File: config.mk
export PLATFORM = asap7
export DESIGN_NAME = mem_bank_group_arbiter
export DESIGN_NICKNAME = d
export VERILOG_FILES = /design/src/rtl/memory_island_pkg.sv /design/src/rtl/mem_rsp_tag_pipe.sv /design/src/rtl/mem_bank_group_arbiter.sv
export SDC_FILE = /design/constraint.sdc
export NUM_CORES = 1
export LEC_CHECK = 0
export BUFFER_PORTS_ARGS = -buffer_cell BUFx2_ASAP7_75t_R
export CAP_MARGIN = 0
export CORE_AREA = 2 2 6.1 6.3
export CORNER = TC
export DETAILED_ROUTE_END_ITERATION = 8
export DIE_AREA = 0 0 8.1 8.3
export MAX_ROUTING_LAYER = M5
export PLACE_DENSITY = 0.74
export SYNTH_ARGS = -nofsm -noshare
export SYNTH_HDL_FRONTEND = slang
export SYNTH_SLANG_ARGS = --single-unit
export TNS_END_PERCENT = 50
File: constraint.sdc
# times in ps, capacitances in fF
create_clock -name clk_i -period 520 [get_ports clk_i]
set_input_delay 104 -clock clk_i [delete_from_list [all_inputs] [get_ports clk_i]]
set_output_delay 104 -clock clk_i [all_outputs]
set_load 2 [all_outputs]
File: src/rtl/memory_island_pkg.sv
// Shared types for the memory island core.
package memory_island_pkg;

   // Arbitration priority of one bank group: narrow requesters by default,
   // wide requester after it has been starved long enough.
   typedef enum logic [0:0] {
      NARROW_PRIO = 1'b0,
      WIDE_PRIO   = 1'b1
   } bank_arb_state_e;

endpackage

File: src/rtl/mem_rsp_tag_pipe.sv
// Valid-bit delay line: Depth registered stages of Width bits, async clear.
// Tags each granted read so its response strobe lines up with the bank data.
module mem_rsp_tag_pipe #(
   parameter int unsigned Width = 1,
   parameter int unsigned Depth = 1
) (
   input  logic             clk_i,
   input  logic             rst_ni,
   input  logic [Width-1:0] vld_i,
   output logic [Width-1:0] vld_o
);

   logic [Width-1:0] vld_pipe [Depth];

   for (genvar s = 0; s < Depth; s++) begin : g_stage
      if (s == 0) begin : g_first
         // First stage captures this cycle's tags; reset drops in-flight reads.
         always_ff @(posedge clk_i or negedge rst_ni) begin
            if (!rst_ni) vld_pipe[s] <= '0;
            else         vld_pipe[s] <= vld_i;
         end
      end else begin : g_next
         // Later stages just shift the tags along.
         always_ff @(posedge clk_i or negedge rst_ni) begin
            if (!rst_ni) vld_pipe[s] <= '0;
            else         vld_pipe[s] <= vld_pipe[s-1];
         end
      end
   end

   assign vld_o = vld_pipe[Depth-1];

endmodule

File: src/rtl/mem_bank_group_arbiter.sv
// Arbitrates one group of narrow banks between per-bank narrow requests and
// a wide request spanning the group. Narrow wins by default; a wide request
// blocked MaxWideStall consecutive cycles gets the group for one grant.
module mem_bank_group_arbiter
   import memory_island_pkg::*;
#(
   parameter int unsigned NarrowPerWide = 4,
   parameter int unsigned BankLatency   = 1,
   parameter int unsigned MaxWideStall  = 4
) (
   input  logic                     clk_i,
   input  logic                     rst_ni,
   input  logic [NarrowPerWide-1:0] narrow_req_i,
   input  logic [NarrowPerWide-1:0] narrow_we_i,
   output logic [NarrowPerWide-1:0] narrow_gnt_o,
   input  logic                     wide_req_i,
   input  logic                     wide_we_i,
   output logic                     wide_gnt_o,
   output logic [NarrowPerWide-1:0] bank_en_o,
   output logic                     bank_sel_wide_o,
   output logic [NarrowPerWide-1:0] narrow_rvalid_o,
   output logic                     wide_rvalid_o
);

   localparam int unsigned      CntW   = $clog2(MaxWideStall + 1);
   localparam logic [CntW-1:0]  CntMax = CntW'(MaxWideStall);

   bank_arb_state_e              state_q;
   logic [CntW-1:0]              cnt_q;
   logic [CntW-1:0]              cnt_inc;
   logic [NarrowPerWide-1:0]     narrow_gnt;
   logic                         wide_gnt;
   logic                         wide_blocked;

   // Grants are purely combinational from requests and the priority state.
   always_comb begin
      narrow_gnt = '0;
      wide_gnt   = 1'b0;
      if (state_q == WIDE_PRIO) begin
         wide_gnt = wide_req_i;
      end else begin
         narrow_gnt = narrow_req_i;
         wide_gnt   = wide_req_i & ~|narrow_req_i;
      end
   end

   assign wide_blocked    = wide_req_i & ~wide_gnt;
   assign cnt_inc         = (cnt_q == CntMax) ? CntMax : cnt_q + CntW'(1);

   assign narrow_gnt_o    = narrow_gnt;
   assign wide_gnt_o      = wide_gnt;
   assign bank_sel_wide_o = wide_gnt;
   assign bank_en_o       = wide_gnt ? {NarrowPerWide{1'b1}} : narrow_gnt;

   // Priority FSM and starvation counter. In WIDE_PRIO the wide request is
   // either granted or withdrawn, so that state always lasts one cycle.
   always_ff @(posedge clk_i or negedge rst_ni) begin
      if (!rst_ni) begin
         state_q <= NARROW_PRIO;
         cnt_q   <= '0;
      end else begin
         case (state_q)
            NARROW_PRIO: begin
               if (wide_blocked) begin
                  cnt_q <= cnt_inc;
                  if (cnt_inc == CntMax) state_q <= WIDE_PRIO;
               end else begin
                  cnt_q <= '0;
               end
            end
            WIDE_PRIO: begin
               state_q <= NARROW_PRIO;
               cnt_q   <= '0;
            end
            default: begin
               state_q <= NARROW_PRIO;
               cnt_q   <= '0;
            end
         endcase
      end
   end

   // Read tags travel with the bank access; writes carry no tag.
   mem_rsp_tag_pipe #(
      .Width (NarrowPerWide + 1),
      .Depth (BankLatency)
   ) i_rsp_tag_pipe (
      .clk_i  (clk_i),
      .rst_ni (rst_ni),
      .vld_i  ({narrow_gnt & ~narrow_we_i, wide_gnt & ~wide_we_i}),
      .vld_o  ({narrow_rvalid_o, wide_rvalid_o})
   );

endmodule

==> flow_summary.json, run 1 <==
{
  "cts_repair_resize_count": 0,
  "routed_wire_length_per_instance_microns": 1.250,
  "switching_power_uw": 15.01,
  "worstSkewPairLatency_ps": 38,
  "fraction_of_power_consumed_by_sequential_logic_pct": 37.7,
  "finalWorstPathRequiredPeriod_ps": 338.2,
  "setup_violating_endpoint_count_in_the_final_report": 0,
  "timing.final.max_slew_violations": 0,
  "timing_worst_slew_pin_value_ps": 91.29,
  "pre_cts_ws_ps": 182.9,
  "rows": 15,
  "postSynthRegisterBits": 9,
  "post_synth_inst_count": 58,
  "layout-drive-gt1-share_pct": 48.94,
  "clockRootBuffer": "BUFx2_ASAP7_75t_R",
  "placed_cell_area_sq_um": 10.24,
  "timing.setup.critical_path_class": "in -> out",
  "syn_area_per_cell_sq_um": 0.1252,
  "cp-end-kind": "primary output",
  "n_antenna_cell": 0,
  "fin_nets": 107,
  "synth_seq_area_share_pct": 46.99,
  "hpwlAfterDp_microns": 143.3,
  "status": "finished clean",
  "yosysWarnings": 1,
  "ys_async_sr_fraction_pct": 100.0,
  "timing.critical_path.arrival_ps": 234,
  "detail_route.wirelength_microns": 155,
  "power.share.switching_pct": 32.23,
  "post_synth_xor_area_fraction_pct": 2.209,
  "post-synth-top-count-cell": "INVx1_ASAP7_75t_R",
  "path_max_fanout": 5,
  "fp.dieArea_sq_um": 67.23,
  "synth_compound_gate_area_share_pct": 9.237,
  "worst-endpoint-required_ps": 416,
  "port_buffers": 26,
  "power_frac_clock_pct": 30.4,
  "synth_simple_gate_area_share_pct": 31.73,
  "hold_slack_ps": 61.50,
  "maxCapViolCount": 0,
  "area.growth.synth_to_final_pct": 44.98,
  "detail_route.first_pass.iterations": 2,
  "powerDensity_nw_per_um2": 4426,
  "globalplace.congestion": 0.5849,
  "postLayoutCoreUtil_pct": 65.05,
  "grt_overflow": 0,
  "cts_buffer_depth": 2,
  "postCtsSetupRepairBufs": 0,
  "hold_buffers": 0,
  "netlist-cell-type-count": 15,
  "floorplan.die.height_microns": 8.300,
  "ir_drop_v": 0.001117,
  "timing.critical_path.from_type": "primary input",
  "normalized_max_slew_margin_pct": 71.47,
  "post-route-period-util_pct": 65.04,
  "fin_worst_skew_ps": 2.128,
  "ant_nets": 0,
  "fmaxAchievable_mhz": 2957,
  "drc": 0,
  "initial_utilization_pct": 44.87,
  "hold_class": "in -> async",
  "cts_tree": "built",
  "rsz0062_at_grt": "no",
  "cts_buf_count": 3,
  "vias_in_the_first_global_route": 561,
  "power_share_of_the_combinational_group_pct": 31.8,
  "setup_slack_ps": 181.8,
  "synthTopCellsByCount": "INVx1_ASAP7_75t_R (12), AND2x2_ASAP7_75t_R (11), DFFASRHQNx1_ASAP7_75t_R (9)",
  "syn-cell-area_sq_um": 7.261,
  "synth-main-ff-cell": "DFFASRHQNx1_ASAP7_75t_R",
  "main_combinational_cell_family_by_area_after_synthesis": "simple AND/OR/NAND/NOR gates",
  "cts.sinks": 9,
  "design.core.area_sq_um": 16.18,
  "synth_fa_ha_area_share_pct": 0,
  "post-synth-top-area-cell": "DFFASRHQNx1_ASAP7_75t_R",
  "final_hold_viol_count": 0,
  "path_clk_slew_ps": 16,
  "final.setup.tns_ps": 0,
  "floorplan.die.width_microns": 8.100,
  "synth.top_cells.by_area": "DFFASRHQNx1_ASAP7_75t_R (47%), AND2x2_ASAP7_75t_R (13%), INVx1_ASAP7_75t_R (7.2%), NAND2x1_ASAP7_75t_R (6.0%), AO21x1_ASAP7_75t_R (4.8%)",
  "layout.filler_cells": 102,
  "power.leakage_uw": 0.007013,
  "grt_max_degree": 11,
  "final_area_sq_um": 10.53,
  "grt_pass1_wl_microns": 246,
  "area_share_of_the_largest_cell_type_after_synthesis_pct": 46.99,
  "total_routing_usage_gr_pct": 3.881,
  "floorplan.io_pins": 27,
  "h-tree-depth": 1,
  "num_vias": 573,
  "vias_per_cell": 4.621,
  "detailedRoute.firstIterationViolations": 13,
  "internal_power_uw": 31.57
}
## power groups by stage
stage	combinational [uW]	clock [uW]	sequential [uW]
global placement	15.0	0	17.9
floorplan	9.94	0	17.3
finish	14.8	14.2	17.6
global route	15.7	15.0	17.7
CTS	15.1	14.4	17.6
detailed placement	15.0	0	17.9
## sequential cells by signal, indices dropped and copies added, names as in the netlist
name	count
cnt_q	3
i_rsp_tag_pipe.vld_o	5
state_q	1
## logic make-up after synthesis
logic type,count (synthesis)
AO/OA/AOI/OAI,7
XOR/XNOR,1
buffers and inverters,14
flip-flops,9
other,1
AND/OR/NAND/NOR,26
## critical path, stage by stage
cell	delay (ps)
BUFx2_ASAP7_75t_R	20
OR4x1_ASAP7_75t_R	44
NAND2x1_ASAP7_75t_R	17
AND2x2_ASAP7_75t_R	27
BUFx2_ASAP7_75t_R	21
## placed cells by master, fill, tap and decap left out
cell and count:
NAND2x1_ASAP7_75t_R 5, OR4x1_ASAP7_75t_R 1, NOR2x1_ASAP7_75t_R 2, AND3x2_ASAP7_75t_R 1, DFFASRHQNx1_ASAP7_75t_R 9, INVx1_ASAP7_75t_R 12, OR3x1_ASAP7_75t_R 4, AND2x2_ASAP7_75t_R 11
AND3x1_ASAP7_75t_R 2, AO21x1_ASAP7_75t_R 4, XOR2x2_ASAP7_75t_R 1, TIEHIx1_ASAP7_75t_R 9, OA211x2_ASAP7_75t_R 1, OA21x2_ASAP7_75t_R 2, BUFx2_ASAP7_75t_R 30
## metrics by stage
stage	instances	total power (uW)
2_1_floorplan	66	27.23
3_3_place_gp	120	32.85
3_5_place_dp	120	32.95
4_1_cts	124	47.04
5_1_grt	124	48.35
6_report	124	46.59
## final cells by class
class	count	area, sq um	share of cell area (%)
multi-input cells	34	3.135	29.78
inverters	12	0.5249	4.986
flip-flops and latches	9	3.412	32.41
clock buffers	4	0.2916	2.770
well taps	30	0.8748	8.310
repair buffers	26	1.895	18.01
tie cells	9	0.3937	3.740
## per-layer routing
metal	vias up	track usage (%)	routed length (microns)
M6	0	-	0
M4	14	2.939	31
M7	-	-	0
M1	238	-	-
M5	0	3.485	20
M3	40	4.550	59
M2	281	4.282	43
## final timing paths
| path | slack (ps) | from | depth (start not counted) | end |
|---|---|---|---|---|
| setup / recovery | 182 | narrow_req_i[1] | 5 | bank_sel_wide_o |
| hold / removal | 62 | rst_ni | 1 | cnt_q[1]$_DFF_PN0_ |
| setup reg to reg | 334 | state_q$_DFF_PN0_ | 2 | cnt_q[0]$_DFF_PN0_ |
| hold reg to reg | 89 | cnt_q[2]$_DFF_PN0_ | 2 | cnt_q[2]$_DFF_PN0_ |
| max in group asynchronous | 445 | rst_ni | 1 | i_rsp_tag_pipe.vld_o[4]$_DFF_PN0_ |
| min in group clk_i | 86 | wide_we_i | 3 | i_rsp_tag_pipe.vld_o[0]$_DFF_PN0_ |
Power figures use the tool's default switching activity.
==> run 2, diff against run 1 <==
CORE_AREA = default   (was 2 2 6.1 6.3)
CORE_MARGIN = 2   (was default)
CORE_UTILIZATION = 41   (was default)
DIE_AREA = default   (was 0 0 8.1 8.3)
PLACE_DENSITY = 0.72   (was 0.74)
clock period = 300 ps   (was 520 ps; I/O delays follow)
==> flow_summary.json, run 2 (synthesis gave the netlist of run 1 again) <==
{
  "status": "finished clean",
  "layout.area.seq_sq_um": 3.412,
  "normalized_max_slew_margin_pct": 71.43,
  "fp.dieArea_sq_um": 67.37,
  "worst-endpoint-required_ps": 240,
  "hold_buffers": 0,
  "timing_worst_slew_pin_value_ps": 91.42,
  "fin_nets": 107,
  "num_vias": 584,
  "layout-drive-gt1-share_pct": 48.94,
  "power_frac_clock_pct": 30.7,
  "ir_drop_v": 0.002434,
  "postLayoutCoreUtil_pct": 67.48,
  "cp-end-kind": "primary output",
  "powerDensity_nw_per_um2": 7783,
  "post-route-period-util_pct": 93.23,
  "timing.setup.critical_path_class": "reg -> out",
  "highest_layer": "M5",
  "floorplan.die.width_microns": 8.208,
  "timing.final.max_slew_violations": 0,
  "maxCapViolCount": 0,
  "grt_pass1_wl_microns": 271,
  "hpwlAfterDp_microns": 153.6,
  "power_share_of_the_combinational_group_pct": 31.8,
  "vias_in_the_first_global_route": 593,
  "initial_utilization_pct": 46.81,
  "detail_route.first_pass.iterations": 2,
  "dr_wl_m4_microns": 22,
  "rows": 14,
  "power.share.switching_pct": 32.83,
  "setup_slack_ps": 20.32,
  "drc": 0,
  "finalWorstPathRequiredPeriod_ps": 279.7,
  "grt_overflow": 0,
  "globalplace.congestion": 0.5445,
  "ant_nets": 0,
  "clockRootBuffer": "BUFx2_ASAP7_75t_R",
  "internal_power_uw": 54.72,
  "grt_max_degree": 11,
  "wl_m2_microns": 49,
  "n_antenna_cell": 0,
  "floorplan.die.height_microns": 8.208,
  "routed-wl-m3_microns": 73,
  "fin_worst_skew_ps": 1.986,
  "final_area_sq_um": 10.47,
  "h-tree-depth": 1,
  "worstSkewPairLatency_ps": 38,
  "path_max_fanout": 10,
  "placed_cell_area_sq_um": 10.18,
  "fmaxAchievable_mhz": 3575,
  "postCtsSetupRepairBufs": 0,
  "area_of_the_multi_input_gates_sq_um": 3.135,
  "detail_route.wirelength_microns": 168,
  "port_buffers": 26,
  "switching_power_uw": 26.75,
  "cts.sinks": 9,
  "cts_buf_count": 3,
  "floorplan.io_pins": 27,
  "layout.filler_cells": 97,
  "final_hold_viol_count": 0,
  "vias_per_cell": 4.787,
  "area.growth.synth_to_final_pct": 44.17,
  "timing.critical_path.arrival_ps": 220,
  "detailedRoute.firstIterationViolations": 12,
  "design.core.area_sq_um": 15.51,
  "layout_commonest_cell": "BUFx2_ASAP7_75t_R",
  "path_clk_slew_ps": 17,
  "total_routing_usage_gr_pct": 4.253,
  "top_library_cells_by_usage_in_the_layout_fill_and_taps_aside": "BUFx2_ASAP7_75t_R (30), INVx1_ASAP7_75t_R (12), AND2x2_ASAP7_75t_R (11), DFFASRHQNx1_ASAP7_75t_R (9), TIEHIx1_ASAP7_75t_R (9)",
  "hold_class": "in -> async",
  "rsz0062_at_grt": "no",
  "fraction_of_power_consumed_by_sequential_logic_pct": 37.5,
  "pre_cts_ws_ps": 51.27,
  "power.leakage_uw": 0.007013,
  "largest_register_ffs": 5,
  "final.setup.tns_ps": 0,
  "cts_repair_resize_count": 0,
  "cts_tree": "built",
  "timing.critical_path.from_type": "flip-flop",
  "cts_buffer_depth": 2,
  "routed_wire_length_per_instance_microns": 1.377,
  "setup_violating_endpoint_count_in_the_final_report": 0
}
run 2: cell counts in the layout (fill, tap and decap cells not counted):
Identical to the previous run, type by type.
run 2: stage by stage:
stage / hold WS, ps / power [uW] / cells
global route: 13.89 / 84.95 / 122
CTS: 15.96 / 82.23 / 122
global placement: 60.89 / 56.97 / 118
floorplan: 38.84 / 47.19 / 66
detailed placement: 60.82 / 57.32 / 118
finish: 17.38 / 81.47 / 122
run 2: worst max-delay path, stage by stage (launching register included):
cell and delay [ps]:
DFFASRHQNx1_ASAP7_75t_R 94, AND2x2_ASAP7_75t_R 41, AO21x1_ASAP7_75t_R 23, BUFx2_ASAP7_75t_R 22
run 2: path summary, 6_finish.rpt:
kind	startpoint	endpoint	slack, ps	cells after the start
min in group clk_i	wide_we_i	i_rsp_tag_pipe.vld_o[0]$_DFF_PN0_	42	3
worst max-delay path	state_q$_DFF_PN0_	bank_en_o[1]	20	3
worst min register to register	cnt_q[2]$_DFF_PN0_	cnt_q[0]$_DFF_PN0_	87	1
worst max register to register	state_q$_DFF_PN0_	cnt_q[0]$_DFF_PN0_	111	2
max in group asynchronous	rst_ni	cnt_q[1]$_DFF_PN0_	269	1
worst min-delay path	rst_ni	i_rsp_tag_pipe.vld_o[1]$_DFF_PN0_	17	1
run 2: area by class of cell:
type	count	share of cell area (%)
tie	9	3.760
multi-input combinational	34	29.94
sequential	9	32.59
inverter	12	5.014
tap	28	7.799
timing repair buffer	26	18.11
clock buffer	4	2.786
run 2: power groups by stage:
stage	Clock, uW	Combinational [uW]	Sequential (uW)
2_1_floorplan	0	17.2	30.0
3_3_place_gp	0	25.9	31.0
3_5_place_dp	0	26.2	31.2
4_1_cts	25.5	26.2	30.6
5_1_grt	26.8	27.3	30.9
6_report	25.0	25.9	30.5
run 2: routing by layer:
metal / vias up / track usage, %
M7: - / -
M6: 0 / -
M5: 0 / 3.305
M4: 15 / 2.056
M3: 39 / 5.775
M2: 292 / 5.241
M1: 238 / -
==> run 3, diff against run 2 <==
ABC_AREA = 1   (was default)
HOLD_SLACK_MARGIN = 3.0   (was default)
PLACE_DENSITY = 0.73   (was 0.72)
==> flow_summary.json, run 3 <==
{
  "ys_async_sr_fraction_pct": 100.0,
  "vias_in_the_first_global_route": 556,
  "timing_worst_slew_pin_value_ps": 69.71,
  "power_frac_clock_pct": 39.4,
  "setup.reg_to_reg.worst_slack_ps": 100,
  "final_hold_viol_count": 0,
  "cp-end-kind": "primary output",
  "synth.top_cells.by_area": "DFFASRHQNx1_ASAP7_75t_R (48%), NOR2x1_ASAP7_75t_R (17%), OAI21x1_ASAP7_75t_R (8.2%), INVx1_ASAP7_75t_R (6.8%), AND2x2_ASAP7_75t_R (6.2%)",
  "timing.rr.start": "state_q$_DFF_PN0_",
  "postCtsSetupRepairBufs": 0,
  "hold_class": "in -> async",
  "layout-drive-gt1-share_pct": 43.96,
  "floorplan.die.width_microns": 8.157,
  "area_share_of_the_largest_cell_type_after_synthesis_pct": 48.15,
  "port_buffers": 26,
  "path_clk_slew_ps": 20,
  "internal_power_uw": 64.32,
  "normalized_max_slew_margin_pct": 78.21,
  "timing.critical_path.cells": "INVx1 > AOI21x1 > NOR2x1 > BUFx2",
  "design.core.area_sq_um": 15.51,
  "synth_seq_area_share_pct": 48.15,
  "power.leakage_uw": 0.006880,
  "vias_per_cell": 4.613,
  "yosysWarnings": 1,
  "layout.filler_cells": 102,
  "final.setup.tns_ps": 0,
  "rsz0062_at_grt": "no",
  "postSynthRegisterBits": 9,
  "cts_tree": "built",
  "worstSetupEndpoint": "bank_sel_wide_o",
  "post_synth_inst_count": 52,
  "syn-cell-area_sq_um": 7.086,
  "syn_area_per_cell_sq_um": 0.1363,
  "status": "finished clean",
  "rows": 14,
  "crit_path_top_delay_cell": "DFFASRHQNx1_ASAP7_75t_R",
  "floorplan.die.height_microns": 8.157,
  "post-synth-top-count-cell": "NOR2x1_ASAP7_75t_R",
  "cts_buf_count": 3,
  "clockRootBuffer": "BUFx2_ASAP7_75t_R",
  "total_routing_usage_gr_pct": 4.079,
  "ir_drop_v": 0.001896,
  "top_library_cells_by_usage_in_the_layout_fill_and_taps_aside": "BUFx2_ASAP7_75t_R (29), NOR2x1_ASAP7_75t_R (14), INVx1_ASAP7_75t_R (11), DFFASRHQNx1_ASAP7_75t_R (9), TIEHIx1_ASAP7_75t_R (9)",
  "drc": 0,
  "cts.sinks": 9,
  "grt_max_degree": 10,
  "hpwlAfterDp_microns": 140.9,
  "worstSetupPathDepth": 4,
  "fraction_of_power_consumed_by_sequential_logic_pct": 31.3,
  "hold_buffers": 0,
  "netlist-cell-type-count": 13,
  "finalWorstPathRequiredPeriod_ps": 277.4,
  "critical_path.top_delay_family": "flip-flops",
  "worstSkewPairLatency_ps": 39,
  "crit_path_max_incr_delay_ps": 73,
  "timing.final.max_slew_violations": 0,
  "worst-endpoint-required_ps": 240,
  "num_vias": 549,
  "grt_pass1_wl_microns": 257,
  "setup_slack_ps": 22.61,
  "detailedRoute.firstIterationViolations": 0,
  "fin_worst_skew_ps": 1.973,
  "initial_utilization_pct": 45.68,
  "routed_wire_length_per_instance_microns": 1.345,
  "path_max_fanout": 7,
  "area.growth.synth_to_final_pct": 50.62,
  "synthTopCellsByCount": "NOR2x1_ASAP7_75t_R (14), INVx1_ASAP7_75t_R (11), DFFASRHQNx1_ASAP7_75t_R (9)",
  "grt_overflow": 0,
  "cts_repair_resize_count": 0,
  "critPathLaunch": "state_q$_DFF_PN0_",
  "setup_violating_endpoint_count_in_the_final_report": 0,
  "reg2reg_to": "state_q$_DFF_PN0_",
  "post-route-period-util_pct": 92.46,
  "fp.dieArea_sq_um": 66.54,
  "h-tree-depth": 1,
  "power_share_of_the_combinational_group_pct": 29.3,
  "ant_nets": 0,
  "timing.critical_path.buf_inv": 2,
  "n_antenna_cell": 0,
  "timing.critical_path.arrival_ps": 217,
  "p_total_uw": 95.94,
  "powerDensity_nw_per_um2": 8989,
  "timing.setup.critical_path_class": "reg -> out",
  "cts_buffer_depth": 2,
  "fin_nets": 104,
  "rr_worst_depth": 5,
  "fmaxAchievable_mhz": 3605,
  "power.share.switching_pct": 32.95,
  "timing.critical_path.from_type": "flip-flop",
  "floorplan.io_pins": 27,
  "switching_power_uw": 31.61,
  "detail_route.first_pass.iterations": 1,
  "globalplace.congestion": 0.5737,
  "layout_commonest_cell": "BUFx2_ASAP7_75t_R",
  "maxCapViolCount": 0,
  "largest_register_ffs": 5,
  "post-synth-top-area-cell": "DFFASRHQNx1_ASAP7_75t_R",
  "detail_route.wirelength_microns": 160,
  "synth-main-ff-cell": "DFFASRHQNx1_ASAP7_75t_R",
  "pre_cts_ws_ps": 53.27
}
run 3: worst min path at each step:
stage,cells after the start,to
after floorplan,0,cnt_q[0]$_DFF_PN0_
after global placement,1,i_rsp_tag_pipe.vld_o[3]$_DFF_PN0_
after detailed placement,1,i_rsp_tag_pipe.vld_o[3]$_DFF_PN0_
after CTS,1,i_rsp_tag_pipe.vld_o[0]$_DFF_PN0_
after global routing,1,i_rsp_tag_pipe.vld_o[4]$_DFF_PN0_
final,1,i_rsp_tag_pipe.vld_o[3]$_DFF_PN0_
run 3: worst reg2reg max path: cells and delay by family (launching register included):
family | cells | stage delay (ps)
simple gates | 2 | 26
flops | 1 | 73
compound gates | 1 | 38
buf+inv | 2 | 49
run 3: final cells by class:
class	instances	area, sq um	share of cell area [%]
flip-flops and latches	9	3.412	31.97
multi-input cells	30	3.076	28.83
repair buffers	28	2.070	19.40
well taps	28	0.8165	7.650
inverters	11	0.4811	4.508
clock buffers	4	0.4228	3.962
tie cells	9	0.3937	3.689
run 3: routing by layer:
layer	global-route usage, %	vias to the layer above	routed length [microns]
M1	-	218	-
M2	4.960	282	53
M3	6.132	31	72
M4	1.341	18	14
M5	3.085	0	20
M6	-	0	0
M7	-	-	0
run 3: power groups by stage:
stage	registers, uW	logic [uW]	clock network, uW
2_1_floorplan	30.5	18.1	0
3_3_place_gp	30.7	27.6	0
3_5_place_dp	30.7	27.6	0
4_1_cts	30.1	27.8	38.1
5_1_grt	30.3	29.8	39.8
6_report	30.0	28.1	37.8
run 3: cell families after synthesis:
group / Yosys count / synth area share, %
XOR/XNOR: 2 / 4.527
buffers and inverters: 12 / 7.819
AO/OA/AOI/OAI: 6 / 9.877
flip-flops: 9 / 48.15
AND/OR/NAND/NOR: 22 / 29.01
other: 1 / 0.6173
run 3: stage by stage:
| stage | std cells | hold slack (ps) | instance area [sq um] | util (%) |
|---|---|---|---|---|
| detailed placement | 113 | 61.95 | 10.07 | 64.94 |
| floorplan | 60 | 38.84 | 7.436 | - |
| CTS | 117 | 14.36 | 10.50 | 67.67 |
| global route | 119 | 13.52 | 10.67 | 68.80 |
| finish | 119 | 14.28 | 10.67 | 68.80 |
| global placement | 113 | 61.72 | 10.07 | 64.94 |
